`config.mk`:
```
export PLATFORM = asap7
export DESIGN_NAME = mem_port_arbiter_flat
export DESIGN_NICKNAME = d
export VERILOG_FILES = /design/src/rtl/mem_arb_pkg.sv /design/src/rtl/mem_port_arbiter_if.sv /design/src/rtl/rr_arb2.sv /design/src/rtl/mem_port_arbiter.sv /design/src/flat_wrapper.sv
export SDC_FILE = /design/constraint.sdc
export NUM_CORES = 1
export LEC_CHECK = 0
export ABC_AREA = 1
export BUFFER_PORTS_ARGS = -buffer_cell BUFx2_ASAP7_75t_R
export CAP_MARGIN = 0
export CORE_ASPECT_RATIO = 0.6
export CORE_UTILIZATION = 40
export CORNER = TC
export CTS_CLUSTER_DIAMETER = 20
export DETAILED_ROUTE_END_ITERATION = 10
export GPL_ROUTABILITY_DRIVEN = 0
export PLACE_DENSITY = 0.67
export SLEW_MARGIN = 25
export SYNTH_ARGS = -nofsm -noshare
export SYNTH_HDL_FRONTEND = slang
export SYNTH_HIERARCHICAL = 1
export SYNTH_MINIMUM_KEEP_SIZE = 0
export SYNTH_SLANG_ARGS = --single-unit
```
`constraint.sdc`:
```
# times in ps, capacitances in fF
create_clock -name clk -period 2160 [get_ports clk]
set_input_delay 0 -clock clk [delete_from_list [all_inputs] [get_ports clk]]
set_output_delay 0 -clock clk [all_outputs]
set_load 5 [all_outputs]
```
`src/rtl/mem_arb_pkg.sv`:
```
// Shared types and helpers for the IFU/LSU memory port arbiter.
package mem_arb_pkg;

  localparam int unsigned LEGAL_MASK_BITS = 8;

  typedef enum logic [1:0] {
    IDLE  = 2'd0,
    ISSUE = 2'd1,
    CAPT  = 2'd2,
    RESP  = 2'd3
  } state_e;

  typedef enum logic {
    OWN_IFU = 1'b0,
    OWN_LSU = 1'b1
  } owner_e;

  // Byte, half, word and double write masks; anything else is rejected.
  localparam logic [LEGAL_MASK_BITS-1:0] MASK_B = 8'h01;
  localparam logic [LEGAL_MASK_BITS-1:0] MASK_H = 8'h03;
  localparam logic [LEGAL_MASK_BITS-1:0] MASK_W = 8'h0F;
  localparam logic [LEGAL_MASK_BITS-1:0] MASK_D = 8'hFF;

  function automatic logic mask_legal(input logic [LEGAL_MASK_BITS-1:0] m);
    return (m == MASK_B) || (m == MASK_H) || (m == MASK_W) || (m == MASK_D);
  endfunction

endpackage

```
`src/rtl/mem_port_arbiter_if.sv`:
```
// Request/response channels for IFU and LSU plus the shared memory port.
interface mem_port_arbiter_if #(
  parameter int unsigned ADDR_W = 64,
  parameter int unsigned DATA_W = 64,
  parameter int unsigned MASK_W = 8
);

  logic              ifu_req_valid;
  logic              ifu_req_ready;
  logic [ADDR_W-1:0] ifu_req_addr;
  logic              ifu_resp_valid;
  logic              ifu_resp_ready;
  logic [DATA_W-1:0] ifu_resp_data;

  logic              lsu_req_valid;
  logic              lsu_req_ready;
  logic [ADDR_W-1:0] lsu_req_addr;
  logic              lsu_req_wen;
  logic [DATA_W-1:0] lsu_req_wdata;
  logic [MASK_W-1:0] lsu_req_wmask;
  logic              lsu_resp_valid;
  logic              lsu_resp_ready;
  logic [DATA_W-1:0] lsu_resp_rdata;
  logic              lsu_resp_err;

  logic              mem_rd_en;
  logic [ADDR_W-1:0] mem_rd_addr;
  logic [DATA_W-1:0] mem_rd_data;
  logic              mem_we_en;
  logic [ADDR_W-1:0] mem_we_addr;
  logic [DATA_W-1:0] mem_we_data;
  logic [MASK_W-1:0] mem_we_mask;

  // Arbiter side.
  modport slave (
    input  ifu_req_valid, ifu_req_addr, ifu_resp_ready,
    input  lsu_req_valid, lsu_req_addr, lsu_req_wen, lsu_req_wdata, lsu_req_wmask,
    input  lsu_resp_ready, mem_rd_data,
    output ifu_req_ready, ifu_resp_valid, ifu_resp_data,
    output lsu_req_ready, lsu_resp_valid, lsu_resp_rdata, lsu_resp_err,
    output mem_rd_en, mem_rd_addr, mem_we_en, mem_we_addr, mem_we_data, mem_we_mask
  );

  // Core pipeline and memory side.
  modport master (
    output ifu_req_valid, ifu_req_addr, ifu_resp_ready,
    output lsu_req_valid, lsu_req_addr, lsu_req_wen, lsu_req_wdata, lsu_req_wmask,
    output lsu_resp_ready, mem_rd_data,
    input  ifu_req_ready, ifu_resp_valid, ifu_resp_data,
    input  lsu_req_ready, lsu_resp_valid, lsu_resp_rdata, lsu_resp_err,
    input  mem_rd_en, mem_rd_addr, mem_we_en, mem_we_addr, mem_we_data, mem_we_mask
  );

endinterface

```
`src/rtl/rr_arb2.sv`:
```
// Two-way round-robin grant: a lone request wins, a tie goes to the
// requester that was not served last. req/gnt bit 0 = IFU, bit 1 = LSU.
module rr_arb2
  import mem_arb_pkg::*;
(
  input  logic [1:0] req,
  input  owner_e     last,
  output logic [1:0] gnt
);

  // Purely combinational one-hot grant.
  always_comb begin
    gnt = 2'b00;
    unique case (req)
      2'b01:   gnt = 2'b01;
      2'b10:   gnt = 2'b10;
      2'b11:   gnt = (last == OWN_LSU) ? 2'b01 : 2'b10;
      default: gnt = 2'b00;
    endcase
  end

endmodule

```
`src/rtl/mem_port_arbiter.sv`:
```
// Shares one memory port between IFU (read-only) and LSU (read/write),
// one transaction in flight: IDLE -> ISSUE -> (CAPT) -> RESP -> IDLE.
module mem_port_arbiter #(
  parameter int unsigned ADDR_W = 64,
  parameter int unsigned DATA_W = 64,
  parameter int unsigned MASK_W = 8
) (
  input logic               clk,
  input logic               rst,
  mem_port_arbiter_if.slave bus
);

  import mem_arb_pkg::*;

  state_e            state_q, state_d;
  owner_e            owner_q, owner_d;
  owner_e            rr_last_q, rr_last_d;
  logic              wen_q, wen_d;
  logic              err_q, err_d;

  logic              mem_rd_en_q, mem_rd_en_d;
  logic [ADDR_W-1:0] mem_rd_addr_q, mem_rd_addr_d;
  logic              mem_we_en_q, mem_we_en_d;
  logic [ADDR_W-1:0] mem_we_addr_q, mem_we_addr_d;
  logic [DATA_W-1:0] mem_we_data_q, mem_we_data_d;
  logic [MASK_W-1:0] mem_we_mask_q, mem_we_mask_d;

  logic              ifu_resp_valid_q, ifu_resp_valid_d;
  logic [DATA_W-1:0] ifu_resp_data_q, ifu_resp_data_d;
  logic              lsu_resp_valid_q, lsu_resp_valid_d;
  logic [DATA_W-1:0] lsu_resp_rdata_q, lsu_resp_rdata_d;
  logic              lsu_resp_err_q, lsu_resp_err_d;

  logic              ifu_req_ready_c, lsu_req_ready_c;
  logic [1:0]        gnt;
  logic              wmask_ok;

  rr_arb2 u_rr_arb2 (
    .req  ({bus.lsu_req_valid, bus.ifu_req_valid}),
    .last (rr_last_q),
    .gnt  (gnt)
  );

  assign wmask_ok = mask_legal(8'(bus.lsu_req_wmask));

  // State, latched request info and registered outputs.
  always_ff @(posedge clk or posedge rst) begin
    if (rst) begin
      state_q          <= IDLE;
      owner_q          <= OWN_IFU;
      rr_last_q        <= OWN_LSU;
      wen_q            <= 1'b0;
      err_q            <= 1'b0;
      mem_rd_en_q      <= 1'b0;
      mem_rd_addr_q    <= '0;
      mem_we_en_q      <= 1'b0;
      mem_we_addr_q    <= '0;
      mem_we_data_q    <= '0;
      mem_we_mask_q    <= '0;
      ifu_resp_valid_q <= 1'b0;
      ifu_resp_data_q  <= '0;
      lsu_resp_valid_q <= 1'b0;
      lsu_resp_rdata_q <= '0;
      lsu_resp_err_q   <= 1'b0;
    end else begin
      state_q          <= state_d;
      owner_q          <= owner_d;
      rr_last_q        <= rr_last_d;
      wen_q            <= wen_d;
      err_q            <= err_d;
      mem_rd_en_q      <= mem_rd_en_d;
      mem_rd_addr_q    <= mem_rd_addr_d;
      mem_we_en_q      <= mem_we_en_d;
      mem_we_addr_q    <= mem_we_addr_d;
      mem_we_data_q    <= mem_we_data_d;
      mem_we_mask_q    <= mem_we_mask_d;
      ifu_resp_valid_q <= ifu_resp_valid_d;
      ifu_resp_data_q  <= ifu_resp_data_d;
      lsu_resp_valid_q <= lsu_resp_valid_d;
      lsu_resp_rdata_q <= lsu_resp_rdata_d;
      lsu_resp_err_q   <= lsu_resp_err_d;
    end
  end

  // Next state, next registered outputs and the combinational request readies.
  always_comb begin
    state_d          = state_q;
    owner_d          = owner_q;
    rr_last_d        = rr_last_q;
    wen_d            = wen_q;
    err_d            = err_q;
    mem_rd_en_d      = 1'b0;
    mem_rd_addr_d    = '0;
    mem_we_en_d      = 1'b0;
    mem_we_addr_d    = '0;
    mem_we_data_d    = '0;
    mem_we_mask_d    = '0;
    ifu_resp_valid_d = ifu_resp_valid_q;
    ifu_resp_data_d  = ifu_resp_data_q;
    lsu_resp_valid_d = lsu_resp_valid_q;
    lsu_resp_rdata_d = lsu_resp_rdata_q;
    lsu_resp_err_d   = lsu_resp_err_q;
    ifu_req_ready_c  = 1'b0;
    lsu_req_ready_c  = 1'b0;

    unique case (state_q)
      IDLE: begin
        // Readies drop for the loser of a tie; held low while in reset.
        ifu_req_ready_c = ~rst & ~gnt[1];
        lsu_req_ready_c = ~rst & ~gnt[0];
        if (gnt[0]) begin
          owner_d       = OWN_IFU;
          rr_last_d     = OWN_IFU;
          wen_d         = 1'b0;
          err_d         = 1'b0;
          mem_rd_en_d   = 1'b1;
          mem_rd_addr_d = bus.ifu_req_addr;
          state_d       = ISSUE;
        end else if (gnt[1]) begin
          owner_d   = OWN_LSU;
          rr_last_d = OWN_LSU;
          wen_d     = bus.lsu_req_wen;
          err_d     = bus.lsu_req_wen & ~wmask_ok;
          if (!bus.lsu_req_wen) begin
            mem_rd_en_d   = 1'b1;
            mem_rd_addr_d = bus.lsu_req_addr;
          end else if (wmask_ok) begin
            mem_we_en_d   = 1'b1;
            mem_we_addr_d = bus.lsu_req_addr;
            mem_we_data_d = bus.lsu_req_wdata;
            mem_we_mask_d = bus.lsu_req_wmask;
          end
          state_d = ISSUE;
        end
      end
      ISSUE: begin
        // Writes (legal or suppressed) respond directly; reads wait for data.
        if (wen_q) begin
          lsu_resp_valid_d = 1'b1;
          lsu_resp_rdata_d = '0;
          lsu_resp_err_d   = err_q;
          state_d          = RESP;
        end else begin
          state_d = CAPT;
        end
      end
      CAPT: begin
        // Memory clears rd_data on the next edge, so capture it now.
        if (owner_q == OWN_IFU) begin
          ifu_resp_valid_d = 1'b1;
          ifu_resp_data_d  = bus.mem_rd_data;
        end else begin
          lsu_resp_valid_d = 1'b1;
          lsu_resp_rdata_d = bus.mem_rd_data;
          lsu_resp_err_d   = 1'b0;
        end
        state_d = RESP;
      end
      RESP: begin
        if (owner_q == OWN_IFU) begin
          if (bus.ifu_resp_ready) begin
            ifu_resp_valid_d = 1'b0;
            ifu_resp_data_d  = '0;
            state_d          = IDLE;
          end
        end else if (bus.lsu_resp_ready) begin
          lsu_resp_valid_d = 1'b0;
          lsu_resp_rdata_d = '0;
          lsu_resp_err_d   = 1'b0;
          state_d          = IDLE;
        end
      end
      default: state_d = IDLE;
    endcase
  end

  assign bus.ifu_req_ready  = ifu_req_ready_c;
  assign bus.lsu_req_ready  = lsu_req_ready_c;
  assign bus.ifu_resp_valid = ifu_resp_valid_q;
  assign bus.ifu_resp_data  = ifu_resp_data_q;
  assign bus.lsu_resp_valid = lsu_resp_valid_q;
  assign bus.lsu_resp_rdata = lsu_resp_rdata_q;
  assign bus.lsu_resp_err   = lsu_resp_err_q;
  assign bus.mem_rd_en      = mem_rd_en_q;
  assign bus.mem_rd_addr    = mem_rd_addr_q;
  assign bus.mem_we_en      = mem_we_en_q;
  assign bus.mem_we_addr    = mem_we_addr_q;
  assign bus.mem_we_data    = mem_we_data_q;
  assign bus.mem_we_mask    = mem_we_mask_q;

endmodule

```
`src/flat_wrapper.sv`:
```
// flat-port wrapper written by rule: the top's interface ports become plain ports
module mem_port_arbiter_flat import mem_arb_pkg::*;
#(
  parameter int unsigned ADDR_W = 64,
  parameter int unsigned DATA_W = 64,
  parameter int unsigned MASK_W = 8
)
  (clk, rst, bus_ifu_req_valid, bus_ifu_req_addr, bus_ifu_resp_ready, bus_lsu_req_valid, bus_lsu_req_addr, bus_lsu_req_wen, bus_lsu_req_wdata, bus_lsu_req_wmask, bus_lsu_resp_ready, bus_mem_rd_data, bus_ifu_req_ready, bus_ifu_resp_valid, bus_ifu_resp_data, bus_lsu_req_ready, bus_lsu_resp_valid, bus_lsu_resp_rdata, bus_lsu_resp_err, bus_mem_rd_en, bus_mem_rd_addr, bus_mem_we_en, bus_mem_we_addr, bus_mem_we_data, bus_mem_we_mask);
  mem_port_arbiter_if #(.ADDR_W(ADDR_W), .DATA_W(DATA_W), .MASK_W(MASK_W)) bus_i ();
  input logic clk;
  input logic rst;
  input wire logic [$bits(bus_i.ifu_req_valid)-1:0] bus_ifu_req_valid;
  input wire logic [$bits(bus_i.ifu_req_addr)-1:0] bus_ifu_req_addr;
  input wire logic [$bits(bus_i.ifu_resp_ready)-1:0] bus_ifu_resp_ready;
  input wire logic [$bits(bus_i.lsu_req_valid)-1:0] bus_lsu_req_valid;
  input wire logic [$bits(bus_i.lsu_req_addr)-1:0] bus_lsu_req_addr;
  input wire logic [$bits(bus_i.lsu_req_wen)-1:0] bus_lsu_req_wen;
  input wire logic [$bits(bus_i.lsu_req_wdata)-1:0] bus_lsu_req_wdata;
  input wire logic [$bits(bus_i.lsu_req_wmask)-1:0] bus_lsu_req_wmask;
  input wire logic [$bits(bus_i.lsu_resp_ready)-1:0] bus_lsu_resp_ready;
  input wire logic [$bits(bus_i.mem_rd_data)-1:0] bus_mem_rd_data;
  output wire logic [$bits(bus_i.ifu_req_ready)-1:0] bus_ifu_req_ready;
  output wire logic [$bits(bus_i.ifu_resp_valid)-1:0] bus_ifu_resp_valid;
  output wire logic [$bits(bus_i.ifu_resp_data)-1:0] bus_ifu_resp_data;
  output wire logic [$bits(bus_i.lsu_req_ready)-1:0] bus_lsu_req_ready;
  output wire logic [$bits(bus_i.lsu_resp_valid)-1:0] bus_lsu_resp_valid;
  output wire logic [$bits(bus_i.lsu_resp_rdata)-1:0] bus_lsu_resp_rdata;
  output wire logic [$bits(bus_i.lsu_resp_err)-1:0] bus_lsu_resp_err;
  output wire logic [$bits(bus_i.mem_rd_en)-1:0] bus_mem_rd_en;
  output wire logic [$bits(bus_i.mem_rd_addr)-1:0] bus_mem_rd_addr;
  output wire logic [$bits(bus_i.mem_we_en)-1:0] bus_mem_we_en;
  output wire logic [$bits(bus_i.mem_we_addr)-1:0] bus_mem_we_addr;
  output wire logic [$bits(bus_i.mem_we_data)-1:0] bus_mem_we_data;
  output wire logic [$bits(bus_i.mem_we_mask)-1:0] bus_mem_we_mask;
  assign bus_i.ifu_req_valid = bus_ifu_req_valid;
  assign bus_i.ifu_req_addr = bus_ifu_req_addr;
  assign bus_i.ifu_resp_ready = bus_ifu_resp_ready;
  assign bus_i.lsu_req_valid = bus_lsu_req_valid;
  assign bus_i.lsu_req_addr = bus_lsu_req_addr;
  assign bus_i.lsu_req_wen = bus_lsu_req_wen;
  assign bus_i.lsu_req_wdata = bus_lsu_req_wdata;
  assign bus_i.lsu_req_wmask = bus_lsu_req_wmask;
  assign bus_i.lsu_resp_ready = bus_lsu_resp_ready;
  assign bus_i.mem_rd_data = bus_mem_rd_data;
  assign bus_ifu_req_ready = bus_i.ifu_req_ready;
  assign bus_ifu_resp_valid = bus_i.ifu_resp_valid;
  assign bus_ifu_resp_data = bus_i.ifu_resp_data;
  assign bus_lsu_req_ready = bus_i.lsu_req_ready;
  assign bus_lsu_resp_valid = bus_i.lsu_resp_valid;
  assign bus_lsu_resp_rdata = bus_i.lsu_resp_rdata;
  assign bus_lsu_resp_err = bus_i.lsu_resp_err;
  assign bus_mem_rd_en = bus_i.mem_rd_en;
  assign bus_mem_rd_addr = bus_i.mem_rd_addr;
  assign bus_mem_we_en = bus_i.mem_we_en;
  assign bus_mem_we_addr = bus_i.mem_we_addr;
  assign bus_mem_we_data = bus_i.mem_we_data;
  assign bus_mem_we_mask = bus_i.mem_we_mask;
  mem_port_arbiter #(.ADDR_W(ADDR_W), .DATA_W(DATA_W), .MASK_W(MASK_W)) u_core (.clk(clk), .rst(rst), .bus(bus_i));
endmodule
```
==> results.tsv, run 1 <==
stage	metric	value	unit
floorplan	die width	32.7	um
clock_tree	H-tree depth	1	
synthesis	adder-cell share of the synthesized area	0	
sta	skew final	8.73	ps
power	Net Sw Frac	0.427	
sta	RSZ-0062 raised after global routing	false	
global_route	GRT overflow	0	
sta	Max Freq	1470	MHz
cells_and_area	fin util	0.675	
critical_path	CP Max Fanout	67	
clock_tree	Max Root-Sink Buffers	3	
cells_and_area	Area growth, synth to finish	67.5	%
power	Leakage	305	nW
drt	WL final	7950	um
sta	setup violators final	0	
sta	final count of hold timing violations	36	
drt	number of DRC markers in iteration 0	425	
critical_path	crit path DAT	759	ps
synthesis	Seq cells post-synth	334	
synthesis	Seq/Total Area, Yosys	0.558	
synthesis	simple-gate portion of the synthesized area	0.160	
global_route	first-pass GRT wire length	9840	um
clock_tree	# Post-CTS Setup Buffers	0	
drt	vias	23200	
sta	Worst slew margin	0.198	
sta	Period minus WS final	680	ps
floorplan	die area	670	um^2
drt	WL M3	4240	um
place	Post-DP Area	283	um^2
place	hpwl dp	4370	um
clock_tree	clk sinks	334	
place	# port buffers	605	
cells_and_area	area of the multi-input gates	67.2	um^2
clock_tree	Clock Latency Late Sink	90	ps
power	Worst VDD drop	0.872	mV
synthesis	main combinational cell family by area after synthesis	simple AND/OR/NAND/NOR gates	
cells_and_area	ANT cells	0	
clock_tree	CTS tree	built	
synthesis	cells after synthesis	1612	
floorplan	I/O pin count	606	
global_route	pin count of the biggest net entering global routing	132	
clock_tree	# hold bufs at CTS	538	
drt	DRT M2 WL	2190	um
floorplan	Die Y	20.4	um
power	Flop pwr share	0.277	
sta	Hold WS	-12.8	ps
synthesis	post-synth cell types	23	
power	internal power	0.410	mW
sta	worst slew pin tran	257	ps
cells_and_area	Nets	3949	
sta	Pins Over Slew Limit	0	
clock_tree	root buf cell	BUFx8	
drt	DR pass1 iterations	4	
synthesis	synthesized area per cell	0.141	um^2
clock_tree	TritonCTS buffer count	18	
critical_path	Worst Path Required	2239	ps
power	Pwr Density	1880	nW/um^2
cells_and_area	share of layout cells above drive strength 1	0.560	
synthesis	Synth Cell Area	227	um^2
floorplan	total core area	563	um^2
sta	TNS Setup	0	ps
drt	Routed Antenna Nets	0	
sta	fin crit share	0.315	
drt	vias per cell	6.01	
global_route	global-route usage over all layers	0.114	
cells_and_area	final instance area	380	um^2
outcome	failing checks	negative hold slack	
cells_and_area	register area	127	um^2
power	NetSw	0.306	mW
power	clock share of power	0.188	
critical_path	crit path kind	reg -> reg	
power	Logic pwr share	0.535	
drt	M4 routed WL	986	um
floorplan	Rows	68	
drt	drc violations	0	
outcome	outcome	complete, but fails checks	
drt	routed wire length per instance	2.06	um
hold_path	worst hold path type	in -> reg	
floorplan	starting density of the core	0.403	
synthesis	xor and xnor area share after synthesis	0	
synthesis	Ys Warns	34	
clock_tree	cts repair resizes	0	
global_route	vias in the first global route	19040	
critical_path	Critical Path Source Type	register	
cells_and_area	fill cell count	2206	
critical_path	Worst setup EP type	register	
synthesis	post-synthesis compound-gate area fraction	0.136	
clock_tree	CTS clk-pin slew, worst paths	19	ps
run	max_cap viols	0	
-- worst max-delay path: stages (launching register included) --
cell and delay [ps]:
DFFASRHQNx1 57, INVx1 24, INVx2 11, AOI21x1 12, BUFx3 67, NOR2x1 49
AND3x1 33, OAI21x1 40, BUFx3 106, BUFx3 121, NOR2x2 28, BUFx2 27
-- Yosys cell counts --
master	count	area (um^2)
DFFASRHQNx1	334	127
BUFx6f	5	0.729
OA21x2	131	13.4
BUFx4f	4	0.467
BUFx2	77	5.61
BUFx12f	8	2.10
NOR2x1	62	5.42
AO21x1	5	0.437
TIEHIx1	1	0.0437
INVx2	5	0.292
AND2x4	1	0.146
AND3x1	70	6.12
NAND2x1	80	7.00
NOR3x1	1	0.160
NOR2x2	79	11.5
OR3x1	65	5.69
INVx1	540	23.6
BUFx3	3	0.262
AND2x2	3	0.262
AO22x1	64	8.40
AOI21x1	3	0.350
OAI21x1	70	8.16
OAI22x1	1	0.146
-- worst paths after layout --
kind / from / end / slack [ps] / cells past startpoint
min in group asynchronous: rst / u_core/rr_last_q / 25 / 8
max: u_core/rr_last_q / u_core/bus.mem_we_data[29] / 1480 / 11
max in group asynchronous: rst / u_core/bus.mem_we_addr[29] / 1904 / 10
min reg2reg: u_core/bus.lsu_resp_rdata[57] / u_core/bus.lsu_resp_rdata[57] / 71 / 3
max reg2reg: u_core/rr_last_q / u_core/bus.mem_we_data[29] / 1480 / 11
min: bus_mem_rd_data[56] / u_core/bus.ifu_resp_data[56] / -13 / 5
-- layout by cell type, fill, tap and decap left out --
master,Yosys,final
BUFx12,0,1
BUFx10,0,5
NAND2x1,80,80
OAI21x1,70,70
CKINVDCx14,0,1
NOR2x2,79,79
INVx4,0,3
AOI21x1,3,3
DFFASRHQNx1,334,334
AND3x1,70,70
INVx3,0,4
BUFx2,77,1789
INVx1,540,536
OR3x1,65,65
BUFx8,0,4
AO22x1,64,64
INVx2,5,7
BUFx6f,5,2
OA21x2,131,131
NOR2x1,62,62
BUFx3,3,11
BUFx12f,8,1
TIEHIx1,1,334
BUFx16f,0,18
OAI22x1,1,1
AO21x1,5,5
BUFx24,0,5
AND2x4,1,1
NOR3x1,1,1
AND2x2,3,3
-- layout make-up --
| class | instances | share of cell area |
|---|---|---|
| repair buffers | 1810 | 0.355 |
| flip-flops and latches | 334 | 0.333 |
| multi-input cells | 635 | 0.177 |
| inverters | 545 | 0.0632 |
| tie cells | 334 | 0.0384 |
| clock buffers | 26 | 0.0179 |
| well taps | 171 | 0.0131 |
| clock inverters | 6 | 0.00211 |
-- cell families (layout without fill, tap and decap cells) --
logic type             count (synthesis)  after routing
buffers and inverters                642           2387
AND/OR/NAND/NOR                      361            361
AO/OA/AOI/OAI                        274            274
other                                  1            334
flip-flops                           334            334
-- stage by stage --
step | cells | worst slack [ps] | power, mW
final | 3861 | 1480 | 0.716
after global routing | 3861 | 1472 | 0.736
after floorplan | 1945 | 888 | 0.438
after CTS | 3210 | 1530 | 0.662
after detailed placement | 2640 | 1560 | 0.505
after global placement | 2638 | 1559 | 0.503
-- per-layer routing --
metal | track usage | part of all wire | vias to the layer above
M7 | 0 | 0.00025 | -
M6 | 0 | 0 | 2
M5 | 0.0394 | 0.066 | 2
M4 | 0.0437 | 0.12 | 554
M3 | 0.245 | 0.53 | 2078
M2 | 0.230 | 0.28 | 12088
M1 | - | - | 8476
-- flip-flops by register name, summed over array words and instances, names as in the netlist, 2 cells and up --
register and flops:
u_core/bus.lsu_resp_rdata 64, u_core/bus.mem_we_mask 3, u_core/bus.mem_we_data 64, u_core/bus.mem_we_addr 64, u_core/state_q 2, u_core/bus.ifu_resp_data 64
u_core/bus.mem_rd_addr 64
-- power by group through the flow --
| stage | logic [mW] | registers (mW) | clock network, mW |
|---|---|---|---|
| final | 0.383 | 0.198 | 0.135 |
| after global routing | 0.397 | 0.200 | 0.140 |
| after CTS | 0.329 | 0.198 | 0.135 |
| after detailed placement | 0.304 | 0.201 | 0 |
| after global placement | 0.302 | 0.201 | 0 |
| after floorplan | 0.237 | 0.201 | 0 |
(Power assumes the default switching activity.)
==> run 2, diff against run 1 <==
--- a/config.mk
+++ b/config.mk
@@ -5,7 +5,7 @@
 export SDC_FILE = /design/constraint.sdc
 export NUM_CORES = 1
 export LEC_CHECK = 0
-export ABC_AREA = 1
+export ABC_AREA = 0
 export BUFFER_PORTS_ARGS = -buffer_cell BUFx2_ASAP7_75t_R
 export CAP_MARGIN = 0
 export CORE_ASPECT_RATIO = 0.6
@@ -14,7 +14,7 @@
 export CTS_CLUSTER_DIAMETER = 20
 export DETAILED_ROUTE_END_ITERATION = 10
 export GPL_ROUTABILITY_DRIVEN = 0
-export PLACE_DENSITY = 0.67
+export PLACE_DENSITY = 0.68
 export SLEW_MARGIN = 25
 export SYNTH_ARGS = -nofsm -noshare
 export SYNTH_HDL_FRONTEND = slang
==> constraint.sdc (replaced) <==
# times in ps, capacitances in fF
create_clock -name clk -period 710 [get_ports clk]
set_input_delay 0 -clock clk [delete_from_list [all_inputs] [get_ports clk]]
set_output_delay 0 -clock clk [all_outputs]
set_load 5 [all_outputs]
==> results.tsv, run 2 <==
stage	metric	value	unit	change
place	# port buffers	605		unchanged
synthesis	top_reg_cell synth	DFFASRHQNx1		
clock_tree	root buf cell	BUFx8		
sta	fin worst setup slack	176	ps	-1304 ps
clock_tree	CTS clk-pin slew, worst paths	20	ps	about the same
synthesis	top cells by count, synth	344 x INVx1, 334 x DFFASRHQNx1, 129 x AND3x1		
critical_path	Worst setup EP type	register		
synthesis	synthesized area per cell	0.157	um^2	+11%
clock_tree	cts repair resizes	0		unchanged
floorplan	I/O pin count	606		unchanged
hold_path	worst hold path type	in -> reg		
cells_and_area	commonest cells after routing, fill and taps aside	1,631 x BUFx2, 343 x INVx1, 334 x DFFASRHQNx1, 334 x TIEHIx1, 129 x AND3x1		
global_route	global-route usage over all layers	0.125		+0.0107
critical_path	Worst Path Required	777	ps	-1462 ps
synthesis	count leader, synth	INVx1		
global_route	vias in the first global route	17184		-9.7%
drt	Routed Antenna Nets	0		unchanged
sta	Hold WS	-26.4	ps	-13.6 ps
floorplan	die area	594	um^2	-11%
critical_path	CP Buf/Inv Count	4		-2
cells_and_area	most common cell after layout, fill and taps aside	BUFx2		
clock_tree	Max Root-Sink Buffers	3		unchanged
power	Net Sw Frac	0.404		-0.0224
clock_tree	clk sinks	334		unchanged
synthesis	Synth Cell Area	199	um^2	-12%
sta	worst slew pin tran	231	ps	-25.2 ps
sta	Pins Over Slew Limit	0		unchanged
outcome	failing checks	negative hold slack		
power	clock share of power	0.221		+0.033
clock_tree	TritonCTS buffer count	18		unchanged
critical_path	most used cell, CP	INVx1		
critical_path	R2R depth	7		-4
cells_and_area	Area growth, synth to finish	71.0	%	
cells_and_area	Nets	3447		-13%
sta	TNS Setup	0	ps	unchanged
power	Leakage	273	nW	-11%
sta	Max Freq	1870	MHz	+27%
global_route	GRT overflow	0		unchanged
sta	setup violators final	0		unchanged
clock_tree	CTS tree	built		
cells_and_area	fill cell count	2063		-6.5%
floorplan	Die Y	19.3	um	-5.7%
power	internal power	1.10	mW	+170%
floorplan	Rows	63		-7.4%
synthesis	post-synth top area share	0.635		+0.0773
synthesis	Seq/Total Area, Yosys	0.635		+0.0773
synthesis	cells after synthesis	1273		-21%
drt	drc violations	0		unchanged
critical_path	CP max stage delay	125	ps	+5 ps
critical_path	slowest CP cell	AND4x2		
cells_and_area	share of layout cells above drive strength 1	0.574		+0.0140
clock_tree	H-tree depth	1		unchanged
place	pre-CTS setup slack	231	ps	-1329 ps
sta	RSZ-0062 raised after global routing	false		
outcome	outcome	complete, but fails checks		
floorplan	die width	30.8	um	-5.9%
synthesis	largest cells by area after synthesis	DFFASRHQNx1 64%, INVx1 7.5%, AND3x1 5.7%		
synthesis	post-synth cell types	29		+26%
drt	vias	21079		-9.1%
place	hpwl dp	4340	um	-0.64%
synthesis	Ys Warns	34		unchanged
critical_path	total stage count of the critical path	7		-4
sta	final count of hold timing violations	139		+290%
critical_path	Critical Path Source Type	register		
power	Flop pwr share	0.301		+0.024
global_route	pin count of the biggest net entering global routing	172		+30%
synthesis	Seq cells post-synth	334		unchanged
drt	WL final	7580	um	-4.6%
run	max_cap viols	0		unchanged
power	Total Power	1.84	mW	+160%
sta	fin crit share	0.752		+0.437
critical_path	crit path DAT	601	ps	-158 ps
clock_tree	Clock Latency Late Sink	89	ps	about the same
cells_and_area	ANT cells	0		unchanged
critical_path	CP Max Fanout	71		+6.0%
power	Logic pwr share	0.478		-0.057
critical_path	crit path kind	reg -> reg		
synthesis	Async S/R FF share, synth	1.00		unchanged
drt	routed wire length per instance	2.27	um	+10%
clock_tree	# Post-CTS Setup Buffers	0		unchanged
floorplan	total core area	490	um^2	-13%
drt	vias per cell	6.30		+4.9%
synthesis	post-synth top area cell	DFFASRHQNx1		
hold_path	hold depth	5		unchanged
critical_path	crit-path leading delay family	simple AND/OR/NAND/NOR gates		
sta	Period minus WS final	534	ps	-146 ps
power	Worst VDD drop	2.93	mV	+240%
critical_path	crit path cell chain	INVx1 -> OA21x2 -> INVx1 -> AND4x2 -> BUFx6f -> AND3x2 -> BUFx2		
floorplan	starting density of the core	0.407		+0.00414
drt	DR pass1 iterations	4		unchanged
power	Pwr Density	5400	nW/um^2	+190%
power	NetSw	0.745	mW	+140%
global_route	first-pass GRT wire length	9430	um	-4.1%
sta	skew final	9.48	ps	+0.749 ps
drt	number of DRC markers in iteration 0	613		+44%
sta	Worst slew margin	0.277		+0.0788
==> run 2: cell types whose count changed in the layout (fill, tap and decap cells not counted), sizes merged, moves of 60 or more <==
cell,change
AND2,+65
AND3,+128
AO21,+63
AO32,+68
BUF,-160
INV,-204
NAND2,-76
NOR2,-137
OA21,-126
OAI21,-68
OR3,-60
==> run 2: cell families (layout without fill, tap and decap cells) <==
family,count (synthesis),after routing,synth area share
other cells,1,334,0.000219
flops,334,334,0.635
simple gates,285,285,0.131
compound gates,211,211,0.118
buf+inv,442,2023,0.115
==> run 2: routing by layer <==
layer,track usage,wire length (um),up-vias
M1,-,-,7481
M2,0.232,1870,10780
M3,0.258,3940,2215
M4,0.0660,1130,599
M5,0.0614,636,4
M6,0.000513,2,0
M7,0,0,-
==> run 2: cell type report <==
| cell class | instances | area [um^2] | area share |
|---|---|---|---|
| inverter | 345 | 15.2 | 0.0446 |
| clock inverter | 2 | 0.394 | 0.00115 |
| timing repair buffer | 1647 | 123 | 0.359 |
| multi-input combinational | 496 | 49.7 | 0.146 |
| tie | 334 | 14.6 | 0.0429 |
| tap | 158 | 4.61 | 0.0135 |
| sequential | 334 | 127 | 0.371 |
| clock buffer | 29 | 7.22 | 0.0212 |
==> run 2: what timing repair did <==
item | in CTS | in global routing
hold buffers | 465 | 558
hold endpoints to repair | 501 | 429
endpoints found under the setup margin | 0 | 0
==> run 2: per-stage QoR <==
stage               std cells  hold WS [ps]   util  area (um^2)
floorplan                1606          1.63      -          214
global placement         2282          18.5  0.523          256
detailed placement       2285          18.8  0.524          257
CTS                      2781         -67.8  0.609          298
global route             3345         -27.8  0.696          341
finish                   3345         -26.4  0.696          341
==> run 2: worst paths after layout <==
check,startpoint,endpoint,slack (ps)
max reg2reg,u_core/rr_last_q,u_core/bus.mem_we_mask[1],176
min in group asynchronous,rst,u_core/bus.lsu_resp_rdata[52],12
max in group asynchronous,rst,u_core/bus.mem_rd_addr[38],460
min,bus_lsu_req_addr[51],u_core/bus.mem_we_addr[51],-26
min reg2reg,u_core/bus.lsu_resp_err,u_core/bus.lsu_resp_err,58
max,u_core/rr_last_q,u_core/bus.mem_we_mask[1],176
==> run 2: worst min-delay path: cells and delay by family <==
| family | cells | cell delay, ps |
|---|---|---|
| buffers and inverters | 4 | 67 |
| AND/OR/NAND/NOR | 1 | 14 |
==> run 2: power groups by stage <==
stage / clock [mW] / combinational, mW / sequential, mW
finish: 0.407 / 0.880 / 0.555
global route: 0.421 / 0.909 / 0.559
CTS: 0.405 / 0.751 / 0.555
detailed placement: 0 / 0.700 / 0.564
global placement: 0 / 0.681 / 0.563
floorplan: 0 / 0.520 / 0.558
==> run 3, diff against run 2 <==
--- a/config.mk
+++ b/config.mk
@@ -14,7 +14,7 @@
 export CTS_CLUSTER_DIAMETER = 20
 export DETAILED_ROUTE_END_ITERATION = 10
 export GPL_ROUTABILITY_DRIVEN = 0
-export PLACE_DENSITY = 0.68
+export PLACE_DENSITY = 0.7
 export SLEW_MARGIN = 25
 export SYNTH_ARGS = -nofsm -noshare
 export SYNTH_HDL_FRONTEND = slang
==> constraint.sdc (replaced) <==
# times in ps, capacitances in fF
create_clock -name clk -period 430 [get_ports clk]
set_input_delay 0 -clock clk [delete_from_list [all_inputs] [get_ports clk]]
set_output_delay 0 -clock clk [all_outputs]
set_load 5 [all_outputs]
==> results.tsv, run 3 (same netlist as run 2, synthesis figures left out) <==
stage	metric	value	unit	change
floorplan	die area	594	um^2	unchanged
sta	RSZ-0062 raised after global routing	false		
floorplan	Rows	63		unchanged
cells_and_area	commonest cells after routing, fill and taps aside	1,638 x BUFx2, 343 x INVx1, 334 x DFFASRHQNx1, 334 x TIEHIx1, 129 x AND3x1		
critical_path	crit path cell chain	AND2x4 -> AND4x2 -> BUFx6f -> AND3x2 -> BUFx2		
sta	Hold WS	-23.7	ps	+2.65 ps
critical_path	crit path DAT	429	ps	-172 ps
place	hpwl dp	4360	um	+0.34%
global_route	M2 usage	0.237		+0.00508
cells_and_area	share of layout cells above drive strength 1	0.575		+0.00147
global_route	vias in the first global route	17395		+1.2%
cells_and_area	Area growth, synth to finish	70.9	%	about the same
drt	vias per cell	6.28		-0.32%
sta	TNS Setup	0	ps	unchanged
clock_tree	# Post-CTS Setup Buffers	0		unchanged
cells_and_area	Nets	3458		+0.32%
sta	skew final	9.28	ps	-0.199 ps
clock_tree	root buf cell	BUFx8		
hold_path	worst hold path type	in -> reg		
cells_and_area	most common cell after layout, fill and taps aside	BUFx2		
critical_path	Critical Path Source Type	register		
sta	fin crit share	0.839		+0.0873
drt	WL final	7630	um	+0.66%
power	Total Power	3.00	mW	+63%
sta	worst slew pin tran	229	ps	-2.26 ps
critical_path	crit path kind	reg -> reg		
place	pre-CTS setup slack	98.6	ps	-132 ps
clock_tree	CTS tree	built		
critical_path	Worst setup EP type	register		
critical_path	crit-path leading delay family	simple AND/OR/NAND/NOR gates		
run	max_cap viols	0		unchanged
clock_tree	H-tree depth	1		unchanged
drt	DRT M2 WL	1950	um	+4.1%
floorplan	total core area	490	um^2	unchanged
drt	drc violations	0		unchanged
global_route	M4 Resource Use GR	0.0607		-0.00525
sta	setup violators final	0		unchanged
cells_and_area	area of the multi-input gates	49.7	um^2	unchanged
drt	routed wire length per instance	2.27	um	+0.33%
cells_and_area	fill cell count	1933		-6.3%
drt	DR pass1 iterations	4		unchanged
cells_and_area	ANT cells	0		unchanged
sta	fin worst setup slack	69.2	ps	-107 ps
clock_tree	clk sinks	334		unchanged
global_route	global-route usage over all layers	0.124		-0.00138
clock_tree	Max Root-Sink Buffers	3		unchanged
drt	M4 routed WL	1080	um	-4.6%
critical_path	CP Max Fanout	50		-30%
clock_tree	CTS clk-pin slew, worst paths	20	ps	about the same
power	Pwr Density	8800	nW/um^2	+63%
critical_path	slowest CP cell	DFFASRHQNx1		
global_route	GRT overflow	0		unchanged
global_route	busiest layer in global routing	M3		
drt	number of DRC markers in iteration 0	665		+8.5%
critical_path	CP Buf/Inv Count	2		-2
clock_tree	TritonCTS buffer count	18		unchanged
global_route	M3 global-route usage	0.255		-0.00307
drt	WL M3	3910	um	-0.74%
global_route	first-pass GRT wire length	9330	um	-1.0%
sta	Worst slew margin	0.284		+0.00706
floorplan	die width	30.8	um	unchanged
outcome	failing checks	negative hold slack		
drt	vias	21081		+0.0095%
floorplan	Die Y	19.3	um	unchanged
floorplan	I/O pin count	606		unchanged
sta	final count of hold timing violations	129		-7.2%
floorplan	starting density of the core	0.407		unchanged
sta	Max Freq	2770	MHz	+48%
critical_path	CP max stage delay	99	ps	-26 ps
critical_path	Worst Path Required	499	ps	-279 ps
drt	Routed Antenna Nets	0		unchanged
global_route	pin count of the biggest net entering global routing	163		-5.2%
power	Worst VDD drop	4.08	mV	+39%
place	# port buffers	605		unchanged
power	Leakage	271	nW	-0.72%
sta	Period minus WS final	361	ps	-173 ps
cells_and_area	register area	127	um^2	unchanged
sta	Pins Over Slew Limit	0		unchanged
outcome	outcome	complete, but fails checks		
clock_tree	Clock Latency Late Sink	89	ps	about the same
[run 3: cell count changes in the layout (fill, tap and decap cells not counted), sizes merged]
cell	delta
INV	+1
BUF	+10
[run 3: report_power, final]
group          switching, mW  total (mW)  internal (mW)
Combinational          0.845        1.42          0.578
Sequential            0.0599       0.916          0.856
Clock                  0.322       0.658          0.336
[run 3: path summary, 6_finish.rpt]
path | start | endpoint | slack [ps] | depth (start not counted)
max reg2reg | u_core/state_q[1] | u_core/bus.mem_we_mask[1] | 69 | 5
min | bus_lsu_req_addr[30] | u_core/bus.mem_we_addr[30] | -24 | 5
max | u_core/state_q[1] | u_core/bus.mem_we_mask[1] | 69 | 5
min in group asynchronous | rst | u_core/bus.mem_rd_addr[34] | 15 | 7
min reg2reg | u_core/bus.lsu_resp_err | u_core/bus.lsu_resp_err | 57 | 1
max in group asynchronous | rst | u_core/bus.lsu_resp_rdata[41] | 238 | 9
[run 3: layout make-up]
| cell class | count | area share |
|---|---|---|
| multi-input cells | 496 | 0.146 |
| tie cells | 334 | 0.0429 |
| well taps | 158 | 0.0135 |
| inverters | 345 | 0.0447 |
| flip-flops and latches | 334 | 0.372 |
| clock inverters | 3 | 0.00137 |
| clock buffers | 28 | 0.0203 |
| repair buffers | 1658 | 0.360 |
[run 3: worst register-to-register path, stage by stage, from the launching register on]
cell	delay, ps
DFFASRHQNx1	99
AND2x4	32
AND4x2	72
BUFx6f	52
AND3x2	64
BUFx2	21
[run 3: per-stage QoR]
step / instance area, um^2 / hold WS (ps) / instances / utilization
4_1_cts: 299 / -68.4 / 2793 / 0.610
3_5_place_dp: 257 / 19.4 / 2294 / 0.526
6_report: 341 / -23.7 / 3356 / 0.696
2_1_floorplan: 214 / 1.63 / 1606 / -
3_3_place_gp: 257 / 19.5 / 2294 / 0.526
5_1_grt: 341 / -28.7 / 3356 / 0.696
[run 3: timing repair]
action / CTS / global route
resized for setup: 0 / 0
endpoints found under the hold margin: 487 / 569
endpoints found under the setup margin: 0 / 0
hold buffers: 468 / 561
[run 3: routing by layer]
layer	up-vias	share of wire
M1	7503	-
M2	10760	0.26
M3	2201	0.51
M4	613	0.14
M5	4	0.091
M6	0	0
M7	-	0
